**config.mk**
```make
export PLATFORM = ihp-sg13g2
export DESIGN_NAME = input_action_queue
export DESIGN_NICKNAME = d
export VERILOG_FILES = /design/src/rtl/tetris_input_pkg.sv /design/src/rtl/action_fifo.sv /design/src/rtl/counter.sv /design/src/rtl/input_action_queue.sv
export SDC_FILE = /design/constraint.sdc
export NUM_CORES = 1
export LEC_CHECK = 0
export ABC_AREA = 1
export BUFFER_PORTS_ARGS = -buffer_cell sg13g2_buf_2
export CORE_UTILIZATION = 29
export CTS_BUF_LIST = sg13g2_buf_8
export CTS_CLUSTER_SIZE = 6
export DETAILED_ROUTE_END_ITERATION = 8
export GPL_TIMING_DRIVEN = 0
export PLACE_DENSITY = 0.45
export SETUP_SLACK_MARGIN = 0.3
export SKIP_LAST_GASP = 1
export SYNTH_ARGS = -nofsm -noshare
export SYNTH_HDL_FRONTEND = slang
export SYNTH_SLANG_ARGS = --single-unit
```
**constraint.sdc**
```tcl
create_clock -name clk -period 1 [get_ports clk]
set_input_delay 0.2 -clock clk [delete_from_list [all_inputs] [get_ports clk]]
set_output_delay 0.2 -clock clk [all_outputs]
set_load 0.02 [all_outputs]
```
**src/rtl/tetris_input_pkg.sv**
```systemverilog
// Shared definitions for the player-input path: action ids, as used by the DAS
// debouncers and the action queue.
package tetris_input_pkg;

  localparam int NUM_ACTIONS = 6;
  localparam int ACTION_ID_W = $clog2(NUM_ACTIONS);

  typedef logic [ACTION_ID_W-1:0] action_id_t;

  typedef enum logic [ACTION_ID_W-1:0] {
    MOVE_LEFT  = 3'd0,
    MOVE_RIGHT = 3'd1,
    ROTATE_CW  = 3'd2,
    ROTATE_CCW = 3'd3,
    SOFT_DROP  = 3'd4,
    HARD_DROP  = 3'd5
  } action_t;

endpackage

```
**src/rtl/action_fifo.sv**
```systemverilog
// Small synchronous FIFO of action ids; clear has priority over push and pop.
module action_fifo
  import tetris_input_pkg::*;
#(
  parameter int DEPTH = 4,
  parameter int WIDTH = $bits(action_id_t)
) (
  input  logic                     clk,
  input  logic                     rst,
  input  logic                     clear,
  input  logic                     push,
  input  logic [WIDTH-1:0]         push_data,
  input  logic                     pop,
  output logic [WIDTH-1:0]         head_data,
  output logic                     full,
  output logic                     empty,
  output logic [$clog2(DEPTH):0]   count
);

  localparam int PW = $clog2(DEPTH);
  localparam int CW = PW + 1;

  logic [WIDTH-1:0] mem [DEPTH];
  logic [PW-1:0]    wr_ptr;
  logic [PW-1:0]    rd_ptr;
  logic             push_eff;
  logic             pop_eff;

  assign full     = (count == CW'(DEPTH));
  assign empty    = (count == '0);
  assign push_eff = push & ~full;
  assign pop_eff  = pop & ~empty;
  // Empty head reads as id 0 so the output is defined straight out of reset.
  assign head_data = empty ? '0 : mem[rd_ptr];

  counter #(.WIDTH(PW)) u_wr_ptr (
    .clk   (clk),
    .rst   (rst),
    .clear (clear),
    .en    (push_eff),
    .value (wr_ptr)
  );

  counter #(.WIDTH(PW)) u_rd_ptr (
    .clk   (clk),
    .rst   (rst),
    .clear (clear),
    .en    (pop_eff),
    .value (rd_ptr)
  );

  always_ff @(posedge clk) begin
    if (push_eff && !clear) mem[wr_ptr] <= push_data;
  end

  always_ff @(posedge clk or posedge rst) begin
    if (rst)        count <= '0;
    else if (clear) count <= '0;
    else            count <= count + CW'(push_eff) - CW'(pop_eff);
  end

endmodule

```
**src/rtl/counter.sv**
```systemverilog
// Free-running wrap-around counter with enable and synchronous clear.
module counter #(
  parameter int WIDTH = 2
) (
  input  logic             clk,
  input  logic             rst,
  input  logic             clear,
  input  logic             en,
  output logic [WIDTH-1:0] value
);

  always_ff @(posedge clk or posedge rst) begin
    if (rst)        value <= '0;
    else if (clear) value <= '0;
    else if (en)    value <= value + 1'b1;
  end

endmodule

```
**src/rtl/input_action_queue.sv**
```systemverilog
// Serialises DAS action pulses into one in-order valid/ready stream, with
// per-action back-pressure so each action type has at most one entry in flight.
module input_action_queue
  import tetris_input_pkg::*;
#(
  parameter int NUM_ACTIONS = tetris_input_pkg::NUM_ACTIONS,
  parameter int DEPTH       = 4
) (
  input  logic                          clk,
  input  logic                          rst,
  input  logic [NUM_ACTIONS-1:0]        action_pulse,
  output logic [NUM_ACTIONS-1:0]        action_valid,
  input  logic                          flush,
  output logic                          act_valid,
  input  logic                          act_ready,
  output logic [$clog2(NUM_ACTIONS)-1:0] act_id,
  output logic [$clog2(DEPTH):0]        queue_count
);

  localparam int ID_W = $clog2(NUM_ACTIONS);

  logic [NUM_ACTIONS-1:0] req;
  logic [NUM_ACTIONS-1:0] queued;
  logic [NUM_ACTIONS-1:0] grant;
  logic [NUM_ACTIONS-1:0] pop_mask;
  logic [ID_W-1:0]        grant_id;
  logic                   found;
  logic                   push;
  logic                   pop;
  logic                   fifo_full;
  logic                   fifo_empty;

  assign action_valid = ~req & ~queued & {NUM_ACTIONS{~flush}};
  assign act_valid    = ~fifo_empty;
  assign pop          = act_valid & act_ready;
  assign push         = (|req) & ~fifo_full;

  // Lowest pending index wins, giving ascending order for same-cycle pulses.
  always_comb begin
    grant_id = '0;
    found    = 1'b0;
    for (int i = 0; i < NUM_ACTIONS; i++) begin
      if (req[i] && !found) begin
        grant_id = ID_W'(i);
        found    = 1'b1;
      end
    end
  end

  assign grant    = push ? (NUM_ACTIONS'(1) << grant_id) : '0;
  assign pop_mask = pop  ? (NUM_ACTIONS'(1) << act_id)   : '0;

  always_ff @(posedge clk or posedge rst) begin
    if (rst) begin
      req    <= '0;
      queued <= '0;
    end else if (flush) begin
      req    <= '0;
      queued <= '0;
    end else begin
      req    <= (req | (action_pulse & action_valid)) & ~grant;
      queued <= (queued & ~pop_mask) | grant;
    end
  end

  action_fifo #(.DEPTH(DEPTH), .WIDTH(ID_W)) u_fifo (
    .clk       (clk),
    .rst       (rst),
    .clear     (flush),
    .push      (push),
    .push_data (grant_id),
    .pop       (pop),
    .head_data (act_id),
    .full      (fifo_full),
    .empty     (fifo_empty),
    .count     (queue_count)
  );

endmodule

```
==> impl_metrics.tcl, run 1 <==
set metrics [dict create \
    status "finished, violations left" \
    violations "setup timing" \
    diodes 0 \
    place.gp.congestion 0.466 \
    synth_ff_type "dfrbpq_1" \
    core_mm2 0.00986 \
    grt_pass1_wl_um 10600 \
    synthTopCellsByArea "dfrbpq_1 51%, nand2_1 10%, nand3_1 5.2%, o21ai_1 5.2%, a21oi_1 4.9%" \
    vias 1632 \
    viasPerCell 5.13 \
    drt-metal2-wl_um 3670 \
    nNetsFinal 324 \
    r2r-end "queued[4]" \
    postRouteAntennaNets 0 \
    dp_slack_ps -299 \
    avgSynthCellArea_um2 14.3 \
    grt.total_usage_pct 5.32 \
    yosysTopAreaCellShare_pct 51.3 \
    hold_viol 0 \
    port_buffers 22 \
    die_w_um 136 \
    wl_metal3_um 3150 \
    arrival_ps 1230 \
    chipHeight_um 136 \
    well_tap_count 0 \
    grtUsagemetal3_pct 8.94 \
    min_path_type "in2reg" \
    post_dp_cell_area_mm2 0.00339 \
    ys_warn_count 1 \
    multi_input_area_mm2 0.00148 \
    worstMarginPinSlew_ps 237 \
    netlist_area_mm2 0.00296 \
    hold_depth 3 \
    clkSlewWorstSetupHoldPaths_ps 30 \
    r2r_slack_ps -180 \
    globalRoutemetal2Util_pct 12.8 \
    drive_gt1_share_pct 45.0 \
    fill_cells 618 \
    end_kind "register" \
    yosysUniqueCellTypes 21 \
    max_stage_delay_ps 170 \
    grt_util_metal4_pct 0 \
    cts.sinks 31 \
    hp-start "action_pulse[5]" \
    max_cap_violations 0 \
    area_growth_pct 57.0 \
    cts_root_buf "buf_8" \
    tritoncts "done" \
    rows 26 \
    cts_made_buffers 9 \
    htree_levels 3 \
    start_util_pct 30.0 \
    path_cells "buf_2 -> buf_8 -> o21ai_1 -> buf_1 -> buf_1 -> buf_2 -> nand2_2 -> nor2_2 -> nand2_2 -> a21oi_2 -> nor2_1" \
    seq_area_mm2 0.00154 \
    route.metal4.wl_um 69 \
    clockBufferDepth 2 \
    crit_type "reg2reg" \
    rr_worst_depth 11 \
    final_max_slew_viol_count 0 \
    timing.slew.headroom_pct 90.5 \
    first_pass_iters 4 \
    grt-busiest-layer "Metal2" \
    syn-instance-count 207 \
    die_area_mm2 0.0185 \
    yosys.area.top_type "dfrbpq_1" \
    post-dp-hpwl_um 4640 \
    fin_skew_ps 4.27 \
    drt_iter0_drc 74 \
    crit_required_ps 1050 \
    antenna_found_initial 0 \
    fin_crit_ps 1180 \
    cp_slowest_cell "dfrbpq_1" \
    p_per_area_mw_per_mm2 1310 \
    r2r_start "u_fifo.u_rd_ptr.value[0]" \
    fin_crit_sh_pct 118 \
    setup_ws_ps -178 \
    grt_max_degree 9 \
    timing.critical_path.from "u_fifo.u_rd_ptr.value[0]" \
    fin_area_mm2 0.00465 \
    grt_overflow 0 \
    peakVddDrop_mv 9.84 \
    clock_latency_ps 170 \
    min_to "req[5]" \
    tns_ps -2440 \
    grt_pass1_vias 1709 \
    critPathLaunchType "register" \
    critPathTopFamily "buffers and inverters" \
    rsz0062_at_grt "yes" \
    yosysSeqAreaShare_pct 51.3 \
    cp_num_buf_inv 5 \
    power_mw 6.09 \
    max_freq_mhz 849 \
    io_pins 23 \
    yosys-top-cells-count "42 x nand2_1, 31 x dfrbpq_1, 23 x inv_1" \
    worstPathMaxFanout 8 \
    power_leakage_nw 356 \
    setup_violations 26 \
    avgRoutedWirePerCell_um 21.7 \
    drv_fanout 0 \
    drc_errors 0 \
    yosysMostFrequentCell "nand2_1" \
    ys_ff_latch 31 \
    drt-total-wl_um 6890 \
]
through the flow:
step                util [%]  std cells  hold WS (ps)
CTS                     44.1        305           222
finish                  47.2        318           227
global placement        33.9        240           281
floorplan                  -        218           268
detailed placement      34.4        246           283
global route            47.2        318           223
worst min-delay path: cells and delay by family:
| family | cells | cell delay [ps] |
|---|---|---|
| simple gates | 1 | 30 |
| compound gates | 1 | 70 |
| buf+inv | 1 | 60 |
per-layer routing:
layer   share of wire (%)  up-vias
Metal1                  -      908
Metal2                 53      711
Metal3                 46       13
Metal4                1.0        0
Metal5                  0        -
power breakdown:
part	internal (mW)	total, mW	switching, mW
Clock	0.678	1.08	0.402
Sequential	2.28	2.49	0.214
Combinational	1.30	2.51	1.21
how the worst max path moves through the flow:
stage          depth (start not counted)  slack, ps                to
3_3_place_gp                           8       -290  u_fifo.mem[3][0]
4_1_cts                                6       -160         act_id[2]
2_1_floorplan                          8        -30  u_fifo.mem[3][0]
5_1_grt                               10       -270         queued[2]
6_report                              11       -180         queued[4]
3_5_place_dp                           8       -300  u_fifo.mem[3][0]
registers in the layout (all words and copies together), names as in the netlist:
register               flops
u_fifo.u_wr_ptr.value      2
u_fifo.count               3
u_fifo.u_rd_ptr.value      2
u_fifo.mem                12
queued                     6
req                        6
repair_timing:
item,in CTS,in global routing
resized for setup,60,36
setup buffers,44,13
hold buffers,0,0
pin swaps,29,28
endpoints found under the setup margin,50,44
layout by cell type, fill, tap and decap left out, drive strengths merged:
master / synthesis / layout
dfrbpq: 31 / 31
xor2: 1 / 1
a221oi: 2 / 2
inv: 27 / 33
a21oi: 16 / 16
tiehi: 1 / 12
nand2: 45 / 45
o21ai: 17 / 17
nor2b: 5 / 5
xnor2: 1 / 1
nand3: 17 / 17
buf: 5 / 99
nand2b: 5 / 5
mux2: 1 / 1
nor3: 16 / 16
nor2: 17 / 17
final cells by class:
type | count | area share, %
multi-input combinational | 143 | 31.8
sequential | 31 | 33.1
timing repair buffer | 85 | 22.0
clock inverter | 6 | 0.702
buffer | 5 | 2.15
inverter | 27 | 3.82
tie | 12 | 1.87
clock buffer | 9 | 4.56
cell families after synthesis:
group                     share of synthesized area (%)
and+or+nand+nor                                    29.0
muxes                                             0.674
DFF                                                51.3
other                                             0.245
xor gates and xnor gates                          0.980
AOI/OAI and AO/OA                                  11.1
buffers and inverters                              6.74
Note: power is estimated with default switching activity, not from simulation.
==> run 2, diff against run 1 <==
--- a/config.mk
+++ b/config.mk
@@ -7,12 +7,12 @@
 export LEC_CHECK = 0
 export ABC_AREA = 1
 export BUFFER_PORTS_ARGS = -buffer_cell sg13g2_buf_2
-export CORE_UTILIZATION = 29
+export CORE_UTILIZATION = 53
 export CTS_BUF_LIST = sg13g2_buf_8
 export CTS_CLUSTER_SIZE = 6
 export DETAILED_ROUTE_END_ITERATION = 8
 export GPL_TIMING_DRIVEN = 0
-export PLACE_DENSITY = 0.45
+export PLACE_DENSITY = 0.76
 export SETUP_SLACK_MARGIN = 0.3
 export SKIP_LAST_GASP = 1
 export SYNTH_ARGS = -nofsm -noshare
==> impl_metrics.tcl, run 2 (same netlist as run 1, synthesis figures left out) <==
set metrics [dict create \
    grt_max_degree 9 \
    rsz0062_at_grt "yes" \
    port_buffers 22 \
    grt_overflow 0 \
    well_tap_count 0 \
    violations "setup timing" \
    arrival_ps 1320 \
    min_to "req[2]" \
    cts_root_buf "buf_8" \
    postRouteAntennaNets 0 \
    regMostFlops "u_fifo.mem" \
    worstMarginPinSlew_ps 283 \
    tritoncts "done" \
    mostFrequentLayoutCell "buf_1" \
    cts.sinks 31 \
    drt-total-wl_um 9830 \
    max_cap_violations 0 \
    viasPerCell 6.39 \
    htree_levels 3 \
    hp-start "action_pulse[2]" \
    timing.slew.headroom_pct 88.7 \
    start_util_pct 55.4 \
    rows 19 \
    largest_reg_flops 12 \
    end_kind "register" \
    nNetsFinal 336 \
    fin_crit_sh_pct 127 \
    drv_fanout 0 \
    hold_depth 3 \
    p_per_area_mw_per_mm2 1370 \
    io_pins 23 \
    clock_latency_ps 170 \
    worstPathMaxFanout 7 \
    final_max_slew_viol_count 0 \
    seq_area_mm2 0.00154 \
    setup_violations 32 \
    fin_crit_ps 1270 \
    vias 2097 \
    die_area_mm2 0.0120 \
    power_leakage_nw 90.5 \
    drt_iter0_drc 262 \
    grt_pass1_wl_um 11900 \
    r2r_start "req[3]" \
    status "finished, violations left" \
    die_w_um 110 \
    hold_viol 0 \
    core_mm2 0.00534 \
    post-dp-hpwl_um 4230 \
    drive_gt1_share_pct 46.0 \
    clkSlewWorstSetupHoldPaths_ps 30 \
    setup_ws_ps -273 \
    area_growth_pct 62.1 \
    min_path_type "in2reg" \
    place.gp.congestion 0.501 \
    rr_worst_depth 12 \
    fill_cells 137 \
    final_cell_mix "44 x buf_1, 33 x buf_2, 28 x nand2_2" \
    grt_pass1_vias 1801 \
    cts_made_buffers 9 \
    r2r_slack_ps -270 \
    crit_required_ps 1040 \
    multi_input_area_mm2 0.00150 \
    diodes 0 \
    first_pass_iters 4 \
    chipHeight_um 110 \
    reg_top3 "u_fifo.mem (12), queued (6), req (6)" \
    critPathLaunchType "register" \
    r2r-end "u_fifo.mem[2][1]" \
    max_freq_mhz 785 \
    avgRoutedWirePerCell_um 30.0 \
    drc_errors 0 \
    power_mw 6.60 \
    crit_type "reg2reg" \
    dp_slack_ps -217 \
    grt.total_usage_pct 9.14 \
    antenna_found_initial 0 \
    peakVddDrop_mv 19.7 \
    clockBufferDepth 2 \
    tns_ps -6020 \
    fin_skew_ps 4.56 \
]
[run 2: cell types whose count changed in the layout (fill, tap and decap cells not counted), sizes merged]
| cell | before | now |
|---|---|---|
| inv | 33 | 31 |
| buf | 99 | 111 |
[run 2: per-stage QoR]
| step | std cells | util (%) | instance area [um2] | hold slack, ps |
|---|---|---|---|---|
| after floorplan | 218 | - | 3150 | 268 |
| after global routing | 328 | 89.8 | 4800 | 249 |
| after global placement | 240 | 62.6 | 3350 | 278 |
| after detailed placement | 246 | 63.4 | 3390 | 282 |
| after CTS | 307 | 82.0 | 4380 | 226 |
| final | 328 | 89.8 | 4800 | 247 |
[run 2: routing by layer]
layer	wire, um	vias to the layer above	GRT usage (%)	share of wire (%)
Metal4	1410	6	0.320	14
Metal5	46	-	0	0.47
Metal2	4620	980	24.6	47
Metal3	3760	187	13.2	38
Metal1	-	924	-	-
[run 2: area by class of cell]
| cell class | count | share of cell area (%) |
|---|---|---|
| Multi-Input combinational cell | 143 | 31.1 |
| Clock buffer | 9 | 4.42 |
| Timing Repair Buffer | 97 | 24.4 |
| Inverter | 27 | 3.85 |
| Buffer | 5 | 1.89 |
| Clock inverter | 4 | 0.454 |
| Sequential cell | 31 | 32.0 |
| Tie cell | 12 | 1.81 |
[run 2: repair_timing]
| item | CTS | global route |
|---|---|---|
| hold buffers | 0 | 0 |
| resized for setup | 61 | 50 |
| pin swaps | 24 | 25 |
| cloned | 0 | 0 |
| setup buffers | 48 | 21 |
| endpoints found under the setup margin | 42 | 52 |
[run 2: report_power, final]
part,total (mW),internal (mW),switching [mW]
logic,2.99,1.46,1.53
clock network,1.06,0.671,0.392
registers,2.55,2.28,0.266
total,6.60,4.41,2.18
[run 2: worst max-delay path by stage]
stage	from	end	slack, ps	depth (start not counted)
final	req[3]	u_fifo.mem[2][1]	-270	12
after global routing	u_fifo.u_rd_ptr.value[0]	queued[4]	-330	12
after CTS	u_fifo.u_rd_ptr.value[0]	act_id[2]	-160	6
after detailed placement	req[2]	u_fifo.mem[3][2]	-220	8
after global placement	req[2]	u_fifo.mem[3][2]	-210	8
after floorplan	u_fifo.count[1]	u_fifo.mem[3][0]	-30	8
[run 2: critical path: stages (launching register included)]
cell and delay [ps]:
dfrbpq_2 210, inv_2 40, nand3_1 70, buf_4 110
nand2_2 60, nand2_2 50, inv_2 40, nor2_2 120
nand3_1 150, buf_4 140, buf_1 90, nand2_2 30
o21ai_1 40
==> run 3, diff against run 2 <==
--- a/config.mk
+++ b/config.mk
@@ -12,7 +12,7 @@
 export CTS_CLUSTER_SIZE = 6
 export DETAILED_ROUTE_END_ITERATION = 8
 export GPL_TIMING_DRIVEN = 0
-export PLACE_DENSITY = 0.76
+export PLACE_DENSITY = 0.8
 export SETUP_SLACK_MARGIN = 0.3
 export SKIP_LAST_GASP = 1
 export SYNTH_ARGS = -nofsm -noshare
==> impl_metrics.tcl, run 3 (same netlist as run 1, synthesis figures left out) <==
set metrics [dict create \
    clock_latency_ps 170 \
    violations "setup timing" \
    port_buffers 22 \
    drv_fanout 0 \
    p_per_area_mw_per_mm2 1380 \
    critPathLaunchType "register" \
    postRouteAntennaNets 0 \
    fin_area_mm2 0.00483 \
    arrival_ps 1370 \
    max_freq_mhz 756 \
    power_leakage_nw 90.3 \
    antenna_found_initial 0 \
    setup_violations 29 \
    hold_viol 0 \
    post_dp_cell_area_mm2 0.00339 \
    reg_top3 "u_fifo.mem (12), queued (6), req (6)" \
    nNetsFinal 333 \
    min_path_type "in2reg" \
    mostFrequentLayoutCell "buf_1" \
    crit_type "reg2reg" \
    clockBufferDepth 2 \
    cts_root_buf "buf_8" \
    tritoncts "done" \
    setup_ws_ps -323 \
    final_max_slew_viol_count 0 \
    grt.total_usage_pct 9.08 \
    peakVddDrop_mv 16.8 \
    final_cell_mix "39 x buf_1, 33 x buf_2, 27 x nand2_2" \
    crit_required_ps 1050 \
    grt_overflow 0 \
    fin_crit_sh_pct 132 \
    post-dp-hpwl_um 4140 \
    drt-total-wl_um 10400 \
    place.gp.congestion 0.464 \
    drc_errors 0 \
    cts.sinks 31 \
    end_kind "register" \
    grt_max_degree 9 \
    grt_pass1_vias 1815 \
    power_mw 6.66 \
    cts_made_buffers 9 \
    avgRoutedWirePerCell_um 31.6 \
    first_pass_iters 4 \
    io_pins 23 \
    largest_reg_flops 12 \
    tns_ps -4520 \
    area_growth_pct 63.1 \
    fill_cells 136 \
    viasPerCell 6.63 \
    multi_input_area_mm2 0.00148 \
    grt_pass1_wl_um 11900 \
    htree_levels 3 \
    vias 2176 \
    rows 19 \
    status "finished, violations left" \
    start_util_pct 55.4 \
    chipHeight_um 110 \
    timing.slew.headroom_pct 89.6 \
    fin_crit_ps 1320 \
    diodes 0 \
    drive_gt1_share_pct 46.0 \
    fin_skew_ps 4.76 \
    core_mm2 0.00534 \
    clkSlewWorstSetupHoldPaths_ps 30 \
    rsz0062_at_grt "yes" \
    worstPathMaxFanout 6 \
    regMostFlops "u_fifo.mem" \
    max_cap_violations 0 \
    die_area_mm2 0.0120 \
    worstMarginPinSlew_ps 261 \
    die_w_um 110 \
    well_tap_count 0 \
    seq_area_mm2 0.00154 \
    drt_iter0_drc 271 \
]
-- run 3: layout make-up --
class / instances / area share [%]
clock inverter: 7 / 0.789
sequential: 31 / 31.8
inverter: 27 / 4.02
clock buffer: 9 / 4.40
tie: 12 / 1.80
buffer: 5 / 2.37
timing repair buffer: 94 / 24.2
multi-input combinational: 143 / 30.6
-- run 3: power breakdown --
part | internal (mW) | switching, mW
Combinational | 1.46 | 1.56
Clock | 0.681 | 0.415
Sequential | 2.28 | 0.257
-- run 3: worst max-delay path, cell delays in order, from the launching register on --
cell,delay [ps]
dfrbpq_2,180
buf_8,80
buf_16,70
buf_1,110
nand2_1,50
nand3_1,110
nand2_2,60
nor2_2,60
buf_1,80
nor2_1,130
nand2_1,120
nand2_1,80
a21oi_2,60
-- run 3: metrics by stage --
stage          setup WS (ps)  hold WS, ps  std cells  util [%]
2_1_floorplan          -28.7          268        218         -
3_3_place_gp            -190          279        240      62.6
3_5_place_dp            -230          285        246      63.4
4_1_cts                 -139          225        308      81.9
5_1_grt                 -425          235        328      90.4
6_report                -323          228        328      90.4
-- run 3: routing by layer --
| metal | GRT usage (%) | routed length (um) | part of all wire (%) |
|---|---|---|---|
| Metal2 | 25.1 | 4780 | 46 |
| Metal5 | 0 | 35 | 0.34 |
| Metal4 | 0.600 | 1830 | 18 |
| Metal3 | 12.4 | 3730 | 36 |
-- run 3: repair_timing --
| item | in CTS | in global routing |
|---|---|---|
| pin swaps | 26 | 28 |
| endpoints found under the setup margin | 41 | 60 |
| hold buffers | 0 | 0 |
| setup buffers | 46 | 20 |
| resized for setup | 62 | 50 |
-- run 3: path summary, 6_finish.rpt --
kind,startpoint,cells past startpoint,to,slack (ps)
max,u_fifo.u_rd_ptr.value[0],12,queued[1],-320
min,action_pulse[0],3,req[0],230
max reg2reg,u_fifo.u_rd_ptr.value[0],12,queued[1],-320
min reg2reg,u_fifo.mem[2][1],2,u_fifo.mem[2][1],290
max in group asynchronous,rst,4,queued[5],360
min in group asynchronous,rst,3,u_fifo.count[0],420
